## src/rtl/counter_sequencer.sv

```systemverilog
// Sequencer that turns a free-running W-bit counter into a modulo-(term+1) counter.
// It supports continuous and one-shot modes.
// Outputs are combinational decodes of the registered state and cnt_q.
// start and halt take effect one cycle after they are sampled.
// Optional feature: define CNT_SEQ_PAUSE_EN to build the PAUSE state.
// Without it, the pause input is ignored.
module counter_sequencer #(
  parameter int W = 4
) (
  input  logic         clk,
  input  logic         reset,
  input  logic         start,
  input  logic         halt,
  input  logic         pause,
  input  logic         one_shot,
  input  logic [W-1:0] term,
  input  logic [W-1:0] cnt_q,
  output logic         cnt_en,
  output logic         cnt_clr,
  output logic         tc,
  output logic         busy,
  output logic         done
);

  typedef enum logic [2:0] {
    S_IDLE,
    S_CLEAR,
    S_RUN,
`ifdef CNT_SEQ_PAUSE_EN
    S_PAUSE,
`endif
    S_DONE
  } state_t;

  state_t       state_q, state_d;
  logic [W-1:0] term_q, term_d;
  logic         one_shot_q, one_shot_d;
  logic         terminal;
  logic         pause_req;

`ifdef CNT_SEQ_PAUSE_EN
  assign pause_req = pause;
`else
  logic pause_unused;
  assign pause_unused = pause;
  assign pause_req    = 1'b0;
`endif

  // The >= compare recovers if something pushed the counter past term.
  assign terminal = (cnt_q >= term_q);

  // State register and the term/mode values latched on an accepted start.
  always_ff @(posedge clk) begin
    if (reset) begin
      state_q    <= S_IDLE;
      term_q     <= '0;
      one_shot_q <= 1'b0;
    end else begin
      state_q    <= state_d;
      term_q     <= term_d;
      one_shot_q <= one_shot_d;
    end
  end

  // Output decode, then next state. Priority is halt > start > pause > normal.
  always_comb begin
    state_d    = state_q;
    term_d     = term_q;
    one_shot_d = one_shot_q;
    cnt_en     = 1'b0;
    cnt_clr    = 1'b0;
    tc         = 1'b0;
    busy       = 1'b0;
    done       = 1'b0;

    case (state_q)
      S_CLEAR: begin
        cnt_clr = 1'b1;
        busy    = 1'b1;
      end
      S_RUN: begin
        busy = 1'b1;
        // A pause request suppresses the increment in the cycle it is seen.
        if (!pause_req) begin
          if (terminal) begin
            tc      = 1'b1;
            cnt_clr = !one_shot_q;
          end else begin
            cnt_en = 1'b1;
          end
        end
      end
`ifdef CNT_SEQ_PAUSE_EN
      S_PAUSE: begin
        busy = 1'b1;
      end
`endif
      S_DONE: begin
        done = 1'b1;
      end
      default: ;
    endcase

    if (halt) begin
      state_d = S_IDLE;
    end else if (start) begin
      state_d    = S_CLEAR;
      term_d     = term;
      one_shot_d = one_shot;
    end else begin
      case (state_q)
        S_IDLE:  state_d = S_IDLE;
        S_CLEAR: state_d = S_RUN;
        S_RUN: begin
`ifdef CNT_SEQ_PAUSE_EN
          if (pause_req) begin
            state_d = S_PAUSE;
          end else
`endif
          if (terminal && one_shot_q) begin
            state_d = S_DONE;
          end
        end
`ifdef CNT_SEQ_PAUSE_EN
        S_PAUSE: begin
          if (!pause_req) state_d = S_RUN;
        end
`endif
        S_DONE:  state_d = S_DONE;
        default: state_d = S_IDLE;
      endcase
    end
  end

endmodule

```

## config.mk

```make
export PLATFORM = ihp-sg13g2
export DESIGN_NAME = counter_sequencer
export DESIGN_NICKNAME = d
export VERILOG_FILES = /design/src/rtl/counter_sequencer.sv
export SDC_FILE = /design/constraint.sdc
export NUM_CORES = 1
export LEC_CHECK = 0
export BUFFER_PORTS_ARGS = -buffer_cell sg13g2_buf_4
export CELL_PAD_IN_SITES_DETAIL_PLACEMENT = 1
export CELL_PAD_IN_SITES_GLOBAL_PLACEMENT = 1
export CORE_AREA = 20 20 83 86
export CTS_CLUSTER_DIAMETER = 150
export DETAILED_ROUTE_END_ITERATION = 12
export DIE_AREA = 0 0 103 106
export PLACE_DENSITY = 0.5
export SLEW_MARGIN = 15
export SYNTH_ARGS = -nofsm -noshare
export SYNTH_HDL_FRONTEND = slang
export SYNTH_SLANG_ARGS = --single-unit
```

## constraint.sdc

```tcl
create_clock -name clk -period 2.44 [get_ports clk]
set_input_delay 0.366 -clock clk [delete_from_list [all_inputs] [get_ports clk]]
set_output_delay 0.366 -clock clk [all_outputs]
set_load 0.01 [all_outputs]
```

[After elaboration in Yosys (flattened, before gate mapping)]
Index checks and enable logic that the tools add are counted.
Operators by class
  $add $sub $neg: 0
  $mul: 0
  div/mod/pow operators: 0
  order comparisons: 1
  equality and inequality tests: 5
  shifts and indexed selects: 0
  muxes and demuxes: 11
  bitwise gates (word level): 1
  reduce and logical (&&, ||, !) cells: 6
Operators with widths (count)
  $pmux W3 S3: 1
  $mux W1: 8
  $eq A3 B2 Y1 const B: 2
  $ge A4 B4 Y1: 1
  $reduce_or A2 Y1: 2
  $eq A3 B1 Y1 const B: 1
  $mux W3: 1
  $ne A3 B3 Y1 const B: 1
  $reduce_or A3 Y1: 1
  $ne A2 B2 Y1 const B: 1
  $pmux W1 S2: 1
  $reduce_and A2 Y1: 1
  $logic_and A1 B1 Y1: 1
  $logic_not A1 Y1: 1
  $not A1 Y1: 1
Storage, ports and cells
  bits in registers: 8
  latch bits: 0
  RAM bits: 0
  bits in read-only memories: 0
  bits of input ports: 14
  output and inout port bits: 5
  word-level logic and storage cells: 28
  memories kept: 0

[Longest topological paths before layout]
Gate-level depths: netlist of run 1.
  depth in word-level cells: 5
  depth in mapped cells: 5
  gate-level depth less buffers: 5

[Worst setup path before layout of run 1]
Ideal clock, no wire load.
  path type: input to output
  start point: input cnt_q[1]
  end point: output cnt_clr
  data arrival time: 0.895 ns
  data required time: 2.074 ns
  slack: 1.179 ns
  cell stages on the path: 5
  buffers on the path: 0
  path through: nand2b_1 > a221oi_1 > o21ai_1 > and2_2 > o21ai_1
Between the ends
  longest elaborated chain between the ends: 3
RTL lines
  start, declared: line 17  | input logic [W-1:0] cnt_q,
  $ge A4 B4 Y1: line 50  | assign terminal = (cnt_q >= term_q);
  $mux W1: line 85  | if (terminal) begin
  $pmux W1 S2: line 76  | case (state_q)
  end, declared: line 19  | output logic cnt_clr,
No other way between the ends.

[Final worst setup path of run 1]
Ends and elaborated chain as after synthesis.

==> out/qor.yml, run 1 <==
outcome: "complete, no violations"
multi_input_area_um2: 345
synth_comb_area_leader: "simple AND/OR/NAND/NOR gates"
cts_hold_buf: 0
vias: 360
synth_xor_area_share_pct: 0
grt_pass1_vias: 407
clk_pin_slew_ps: 50
postRouteAntennaNets: 0
r2r_end: "state_q[0]"
syn_area_per_cell_um2: 14.1
rr_worst_depth: 5
yosys_warnings: 1
hold_start: "term_q[3]"
grt_pass1_wl_um: 2590
wl_metal4_um: 0
worst_path_max_delay_cell: "a221oi_1"
clockBufferDepth: 2
overflow: 0
fill_cells: 300
io_buffers: 17
drt-wirelength-per-cell_um: 20.1
seqCellArea_um2: 343
power_frac_clock_pct: 21.6
fin_skew_ps: 0.975
wl_metal3_um: 602
hold_depth: 2
drt_first_pass_iters: 2
start_util_pct: 18.7
taps: 0
relSlewSlack_pct: 91.0
ys_seq_area_share_pct: 48.6
internal-power_mw: 0.202
pin_count: 19
cp.arrival_ps: 1090
final.period_utilization_pct: 59.7
r2r_start: "term_q[1]"
worst_ep_required_time_ps: 2070
final_common_cell: "buf_4"
fp.dieH_um: 106
netlist_instances: 50
hold_path.class: "reg -> reg"
ir_drop_uv: 774
drt_iter0_drc: 6
fmaxAchievable_mhz: 687
seqPwrFrac_pct: 67.2
cp_slowest_stage_delay_ps: 170
grt_max_degree: 7
tns_ps: 0
ys_types: 14
setup_ws_ps: 984
drv_slew: 0
rows: 16
ys_ff_latch: 7
nNetsFinal: 92
cts_max_level: 1
rsz0062_at_grt: "no"
synth_compound_area_share_pct: 16.2
p_sw_share_pct: 16.1
die_x_um: 103
hold_viol_final: 0
numCtsBuffers: 3
drv_fanout: 0
routed_wl_um: 1550
syn_to_final_growth_pct: 45.8
synthMuxAreaShare_pct: 0
cp-end-kind: "primary output"
r2r_slack_ps: 1560
clk_latency_ps: 150
drc: 0
postCtsSetupBuffers: 0
layout-drive-gt1-share_pct: 27.3
syn-cell-area_um2: 706
antenna_found_initial: 0
p_leak_nw: 167
cts_resized: 0
vias_per_cell: 4.68
crit_buf_inv: 2
wl_metal2_um: 945
tightest_slew_ps: 227
p_comb_share_pct: 11.2
cap_violations: 0
crit_path_start_kind: "input port"
pre_cts_slack_ps: 983
hold_end: "term_q[3]"
routabilityCongestion: 0.486
cts-root-buf: "buf_2"
p_per_area_mw_per_mm2: 234
power.net_switching_mw: 0.0387
cp_cell_sequence: "buf_4 > nand2b_1 > a221oi_1 > o21ai_1 > and2_2 > o21ai_1 > buf_4"
synthSimpleGateAreaFrac_pct: 32.6
layout_common_cells: "buf_4, nand2_1, dfrbpq_1, tiehi, o21ai_1"
die-area_mm2: 0.0109
antenna_cells: 0
gr-usage-all-layers_pct: 2.22
fin_crit_ps: 1460
core_area_mm2: 0.00377
top_layer_used: "Metal3"
crit_family: "compound AO/OA/AOI/OAI gates"
final-setup-viol-count: 0
worstPathMaxFanout: 4
clkSinkCount: 7
critPathKind: "in -> out"
cts_tree: "built"
dpl.hpwl_um: 1330
-- cells by family (layout without fill, tap and decap cells) --
family | count (synthesis) | count (layout)
DFF | 7 | 7
other | 1 | 7
AOI/OAI and AO/OA | 12 | 12
and+or+nand+nor | 28 | 28
buffers and inverters | 2 | 23
-- Yosys cell counts --
| cell type | count | area share [%] |
|---|---|---|
| nand2_1 | 11 | 11 |
| a221oi_1 | 1 | 2.1 |
| o21ai_1 | 6 | 7.7 |
| or2_1 | 2 | 2.6 |
| dfrbpq_1 | 7 | 49 |
| nor2_1 | 3 | 3.1 |
| nor2b_1 | 5 | 6.4 |
| and2_1 | 1 | 1.3 |
| tiehi | 1 | 1.0 |
| nand2b_1 | 4 | 5.1 |
| a21oi_1 | 5 | 6.4 |
| inv_1 | 2 | 1.5 |
| nand3_1 | 1 | 1.3 |
| and2_2 | 1 | 1.5 |
-- worst reg2reg max path, stage delays in order, from the launching register on --
cell      delay (ps)
dfrbpq_1         190
nand2b_1          80
a221oi_1         170
o21ai_1          100
and2_2           120
o21ai_1           90
-- state kept, by name, indices dropped and copies added, names as in the netlist --
signal,flops
term_q,4
state_q,2
one_shot_q,1
-- how the worst max path moves through the flow --
| stage | start | end | slack [ps] | cells past startpoint |
|---|---|---|---|---|
| global route | cnt_q[0] | cnt_en | 910 | 7 |
| detailed placement | cnt_q[1] | cnt_clr | 980 | 7 |
| floorplan | cnt_q[1] | cnt_clr | 1180 | 5 |
| finish | cnt_q[1] | cnt_clr | 980 | 7 |
| global placement | cnt_q[1] | cnt_clr | 980 | 7 |
| CTS | cnt_q[1] | cnt_clr | 980 | 7 |
-- routing by layer --
layer   vias up  GRT usage (%)
Metal1      215              -
Metal2      145           6.48
Metal3        0           2.93
Metal4        0              0
Metal5        -              0
-- power by group through the flow --
stage | sequential, mW | combinational, mW | clock (mW)
after floorplan | 0.163 | 0.0114 | 0
after global placement | 0.164 | 0.0273 | 0
after detailed placement | 0.164 | 0.0274 | 0
after CTS | 0.162 | 0.0275 | 0.0545
after global routing | 0.162 | 0.0308 | 0.0598
final | 0.162 | 0.0270 | 0.0519
-- metrics by stage --
stage | hold WS, ps | cell area [um2] | cells | util, % | total power [mW]
final | 297 | 1030 | 77 | 27.3 | 0.241
after global routing | 324 | 1030 | 77 | 27.3 | 0.252
after CTS | 304 | 1030 | 77 | 27.3 | 0.244
after detailed placement | 290 | 996 | 73 | 26.4 | 0.191
after global placement | 286 | 996 | 73 | 26.4 | 0.191
after floorplan | 269 | 749 | 56 | - | 0.175
-- layout make-up --
| type | count | share of cell area (%) |
|---|---|---|
| Multi-Input combinational cell | 40 | 33.5 |
| Sequential cell | 7 | 33.3 |
| Timing Repair Buffer | 17 | 24.0 |
| Tie cell | 7 | 4.94 |
| Clock buffer | 3 | 2.65 |
| Inverter | 2 | 1.06 |
| Clock inverter | 1 | 0.529 |
Power figures use the tool's default switching activity.
==> run 2, diff against run 1 <==
==> constraint.sdc (replaced) <==
create_clock -name clk -period 1.38 [get_ports clk]
set_input_delay 0.207 -clock clk [delete_from_list [all_inputs] [get_ports clk]]
set_output_delay 0.207 -clock clk [all_outputs]
set_load 0.01 [all_outputs]
==> out/qor.yml, run 2 (same netlist as run 1, synthesis figures left out) <==
core_area_mm2: 0.00377  # unchanged
die_x_um: 103  # unchanged
routabilityCongestion: 0.486  # about the same
worst_ep_required_time_ps: 1170  # -900 ps
crit_family: "compound AO/OA/AOI/OAI gates"
fp.dieH_um: 106  # unchanged
worst_path_max_delay_cell: "dfrbpq_1"
final.period_utilization_pct: 89.3
tightest_slew_ps: 228  # +1.23 ps
tns_ps: 0  # unchanged
clockBufferDepth: 2  # unchanged
final_common_cell: "buf_4"
hold_depth: 2  # unchanged
drt-wirelength-per-cell_um: 19.8  # -1.7%
cts_hold_buf: 0  # unchanged
top_register: "term_q"
critPathKind: "reg -> out"
worstPathMaxFanout: 4  # unchanged
placed_cell_area_um2: 996  # unchanged
largest_reg_flops: 4  # unchanged
cp.arrival_ps: 1030  # -60 ps
clk_pin_slew_ps: 50  # about the same
io_buffers: 17  # unchanged
crit_buf_inv: 1  # -1
numCtsBuffers: 3  # unchanged
fin_util_pct: 27.3  # unchanged
fmaxAchievable_mhz: 811
layout-drive-gt1-share_pct: 27.3  # unchanged
hold_path.class: "in -> reg"
path_depth: 6  # -1
clk_latency_ps: 150  # about the same
postRouteAntennaNets: 0  # unchanged
drv_slew: 0  # unchanged
cts-root-buf: "buf_2"
cts_resized: 0  # unchanged
worst_path_most_repeated_cell: "o21ai_1"
cp-end-kind: "primary output"
p_comb_share_pct: 11.2  # about the same
grt_pass1_vias: 414  # +1.7%
clkSinkCount: 7  # unchanged
vias: 364  # +1.1%
die-area_mm2: 0.0109  # unchanged
layout_common_cells: "buf_4, nand2_1, dfrbpq_1, tiehi, o21ai_1"
antenna_cells: 0  # unchanged
grt_max_degree: 7  # unchanged
whs_ps: 203  # -94.5 ps
final-setup-viol-count: 0  # unchanged
cts_max_level: 1  # unchanged
top_regs: "term_q x4, state_q x2, one_shot_q x1"
cts_tree: "built"
taps: 0  # unchanged
power_frac_clock_pct: 21.5  # about the same
drt_first_pass_iters: 2  # unchanged
power.net_switching_mw: 0.0683  # +76%
crit_path_start_kind: "register"
finalInstanceArea_mm2: 0.00103  # unchanged
vias_per_cell: 4.73  # +1.1%
internal-power_mw: 0.356  # +77%
cap_violations: 0  # unchanged
ir_drop_uv: 1420  # +84%
syn_to_final_growth_pct: 45.8  # unchanged
drv_fanout: 0  # unchanged
rows: 16  # unchanged
rsz0062_at_grt: "no"
fill_cells: 292  # -2.7%
start_util_pct: 18.7  # unchanged
fin_cells: 77  # unchanged
cp_slowest_stage_delay_ps: 190  # +20 ps
p_leak_nw: 169  # +1.2%
fin_skew_ps: 2.91  # +1.93 ps
hold_viol_final: 0  # unchanged
postCtsSetupBuffers: 0  # unchanged
place_inst: 73  # unchanged
outcome: "complete, no violations"
antenna_found_initial: 0  # unchanged
pin_count: 19  # unchanged
cp_cell_sequence: "nand2b_1 > a221oi_1 > o21ai_1 > and2_2 > o21ai_1 > buf_4"
nNetsFinal: 92  # unchanged
p_sw_share_pct: 16.1  # -0.030 points
seqPwrFrac_pct: 67.3  # about the same
gr-usage-all-layers_pct: 2.20  # -0.019 points
routed_wl_um: 1520  # -1.7%
grt_pass1_wl_um: 2590  # unchanged
relSlewSlack_pct: 90.9  # about the same
drc: 0  # unchanged
fin_crit_ps: 1230
rr_worst_depth: 5  # unchanged
p_per_area_mw_per_mm2: 413  # +77%
overflow: 0  # unchanged
drt_iter0_drc: 10  # +4
[run 2: power by group through the flow]
stage	clock (mW)	combinational, mW	sequential, mW
after floorplan	0	0.0201	0.289
after global placement	0	0.0483	0.290
after detailed placement	0	0.0485	0.290
after CTS	0.0957	0.0487	0.286
after global routing	0.104	0.0543	0.286
final	0.0913	0.0478	0.286
[run 2: through the flow]
stage	setup WS, ps	power, mW
finish	147	0.425
global route	20.1	0.444
CTS	129	0.430
detailed placement	239	0.338
global placement	235	0.338
floorplan	437	0.309
[run 2: layer usage]
metal | routed length [um] | track usage [%]
Metal2 | 932 | 6.53
Metal3 | 588 | 2.83
Metal4 | 0 | 0
Metal5 | 0 | 0
[run 2: worst paths after layout]
check / start / to / slack, ps
max: term_q[1] / cnt_clr / 150
min: start / state_q[1] / 200
max reg2reg: term_q[1] / state_q[0] / 500
min reg2reg: term_q[3] / term_q[3] / 300
[run 2: worst reg2reg max path, delay by kind of cell (launching register included)]
family,cells,stage delay (ps)
DFF,1,190
AOI/OAI and AO/OA,3,350
and+or+nand+nor,2,190
[run 2: layout make-up]
| type | count | area (um2) | area share [%] |
|---|---|---|---|
| multi-input cells | 40 | 345 | 33.5 |
| clock buffers | 3 | 27.2 | 2.65 |
| tie cells | 7 | 50.8 | 4.94 |
| inverters | 2 | 10.9 | 1.06 |
| flip-flops and latches | 7 | 343 | 33.3 |
| repair buffers | 17 | 247 | 24.0 |
| clock inverters | 1 | 5.44 | 0.529 |
==> run 3, diff against run 2 <==
--- a/config.mk
+++ b/config.mk
@@ -13,6 +13,7 @@
 export DETAILED_ROUTE_END_ITERATION = 12
 export DIE_AREA = 0 0 103 106
 export PLACE_DENSITY = 0.5
+export SETUP_SLACK_MARGIN = 0.4
 export SLEW_MARGIN = 15
 export SYNTH_ARGS = -nofsm -noshare
 export SYNTH_HDL_FRONTEND = slang
==> out/qor.yml, run 3 (same netlist as run 1, synthesis figures left out) <==
crit_path_start_kind: "register"
vias_per_cell: 4.61  # -2.4%
pin_count: 19  # unchanged
cp_slowest_stage_delay_ps: 190  # about the same
finalInstanceArea_mm2: 0.00106  # +3.0%
vias: 369  # +1.4%
die-area_mm2: 0.0109  # unchanged
routabilityCongestion: 0.486  # unchanged
ir_drop_uv: 1410  # -0.90%
cp-end-kind: "primary output"
crit_family: "compound AO/OA/AOI/OAI gates"
tightest_slew_ps: 217  # -10.6 ps
worst_path_most_repeated_cell: "o21ai_1"
cap_violations: 0  # unchanged
top_regs: "term_q x4, state_q x2, one_shot_q x1"
cts_hold_buf: 0  # unchanged
fmaxAchievable_mhz: 824  # +1.6%
die_x_um: 103  # unchanged
nNetsFinal: 95  # +3.3%
rsz0062_at_grt: "yes"
numCtsBuffers: 3  # unchanged
antenna_found_initial: 0  # unchanged
fill_cells: 293  # +0.34%
grt_pass1_vias: 420  # +1.4%
worstPathMaxFanout: 4  # unchanged
cp_cell_sequence: "nor2b_2 > a221oi_1 > o21ai_1 > and2_2 > o21ai_1 > buf_4"
taps: 0  # unchanged
syn_to_final_growth_pct: 50.1
top_register: "term_q"
multi_input_area_um2: 352  # +2.1%
clkSinkCount: 7  # unchanged
seqCellArea_um2: 345  # +0.53%
largest_reg_flops: 4  # unchanged
critPathKind: "reg -> out"
hold_path.class: "in -> reg"
worst_path_max_delay_cell: "dfrbpq_1"
fin_skew_ps: 1.86  # -1.05 ps
fp.dieH_um: 106  # unchanged
gr-usage-all-layers_pct: 2.23  # +0.029 points
overflow: 0  # unchanged
final_common_cell: "buf_4"
drv_fanout: 0  # unchanged
final.period_utilization_pct: 88.0  # -1.4 points
cts_max_level: 1  # unchanged
rows: 16  # unchanged
core_area_mm2: 0.00377  # unchanged
drt-wirelength-per-cell_um: 19.6  # -0.78%
p_leak_nw: 167  # -1.3%
relSlewSlack_pct: 91.3  # +0.42 points
postRouteAntennaNets: 0  # unchanged
antenna_cells: 0  # unchanged
io_buffers: 17  # unchanged
layout-drive-gt1-share_pct: 30.0  # +2.7 points
drv_slew: 0  # unchanged
cts-root-buf: "buf_2"
fin_util_pct: 28.1  # +0.82 points
routed_wl_um: 1570  # +3.1%
fin_crit_ps: 1210  # -19.0 ps
drt_first_pass_iters: 3  # +1
cp.arrival_ps: 1010  # -20 ps
start_util_pct: 18.7  # unchanged
grt_pass1_wl_um: 2640  # +1.7%
p_per_area_mw_per_mm2: 403  # -2.4%
cts_tree: "built"
outcome: "complete, no violations"
clk_pin_slew_ps: 50  # about the same
placed_cell_area_um2: 996  # unchanged
grt_max_degree: 7  # unchanged
drt_iter0_drc: 7  # -3
clk_latency_ps: 150  # about the same
final-setup-viol-count: 0  # unchanged
hold_viol_final: 0  # unchanged
crit_buf_inv: 1  # unchanged
worst_ep_required_time_ps: 1170  # about the same
drc: 0  # unchanged
tns_ps: 0  # unchanged
clockBufferDepth: 2  # unchanged
layout_common_cells: "buf_4, nand2_1, tiehi"
[run 3: cell types whose count changed in the layout (fill, tap and decap cells not counted), sizes merged]
cell	before	now
buf	20	23
[run 3: final timing paths]
check	from	to	slack (ps)	depth (start not counted)
worst max-delay path	term_q[0]	cnt_clr	170	6
worst min-delay path	start	state_q[1]	200	2
worst max register to register	term_q[0]	state_q[0]	400	7
worst min register to register	term_q[3]	term_q[3]	300	2
[run 3: layout make-up]
class	instances	share of cell area, %
inverters	2	1.03
clock buffers	3	2.57
tie cells	7	4.79
clock inverters	1	0.514
multi-input cells	40	33.2
repair buffers	20	25.3
flip-flops and latches	7	32.5
[run 3: repair_timing]
item                                    CTS  global route
pin swaps                                 5             4
resized for setup                         1             2
setup buffers                             2             1
endpoints found under the setup margin    3             4
hold endpoints to repair                  0             0
[run 3: metrics by stage]
stage	setup slack (ps)	hold slack [ps]	total power, mW	std cells
2_1_floorplan	437	260	0.309	56
3_3_place_gp	235	286	0.338	73
3_5_place_dp	239	290	0.338	73
4_1_cts	148	201	0.432	79
5_1_grt	71.0	197	0.447	80
6_report	166	203	0.427	80
[run 3: power by group]
part,internal (mW),switching (mW)
Sequential,0.283,0.00309
Clock,0.0450,0.0455
Combinational,0.0304,0.0198
[run 3: per-layer routing]
metal   wire (um)  vias to the layer above  GRT usage [%]
Metal5          0                        -              0
Metal4          0                        0              0
Metal3        598                        0           2.83
Metal2        970                      147           6.67
Metal1          -                      222              -
[run 3: worst register-to-register path: cells and delay by family, from the launching register on]
kind,cells,stage delay [ps]
compound gates,3,350
flops,1,190
buf+inv,2,140
simple gates,2,190
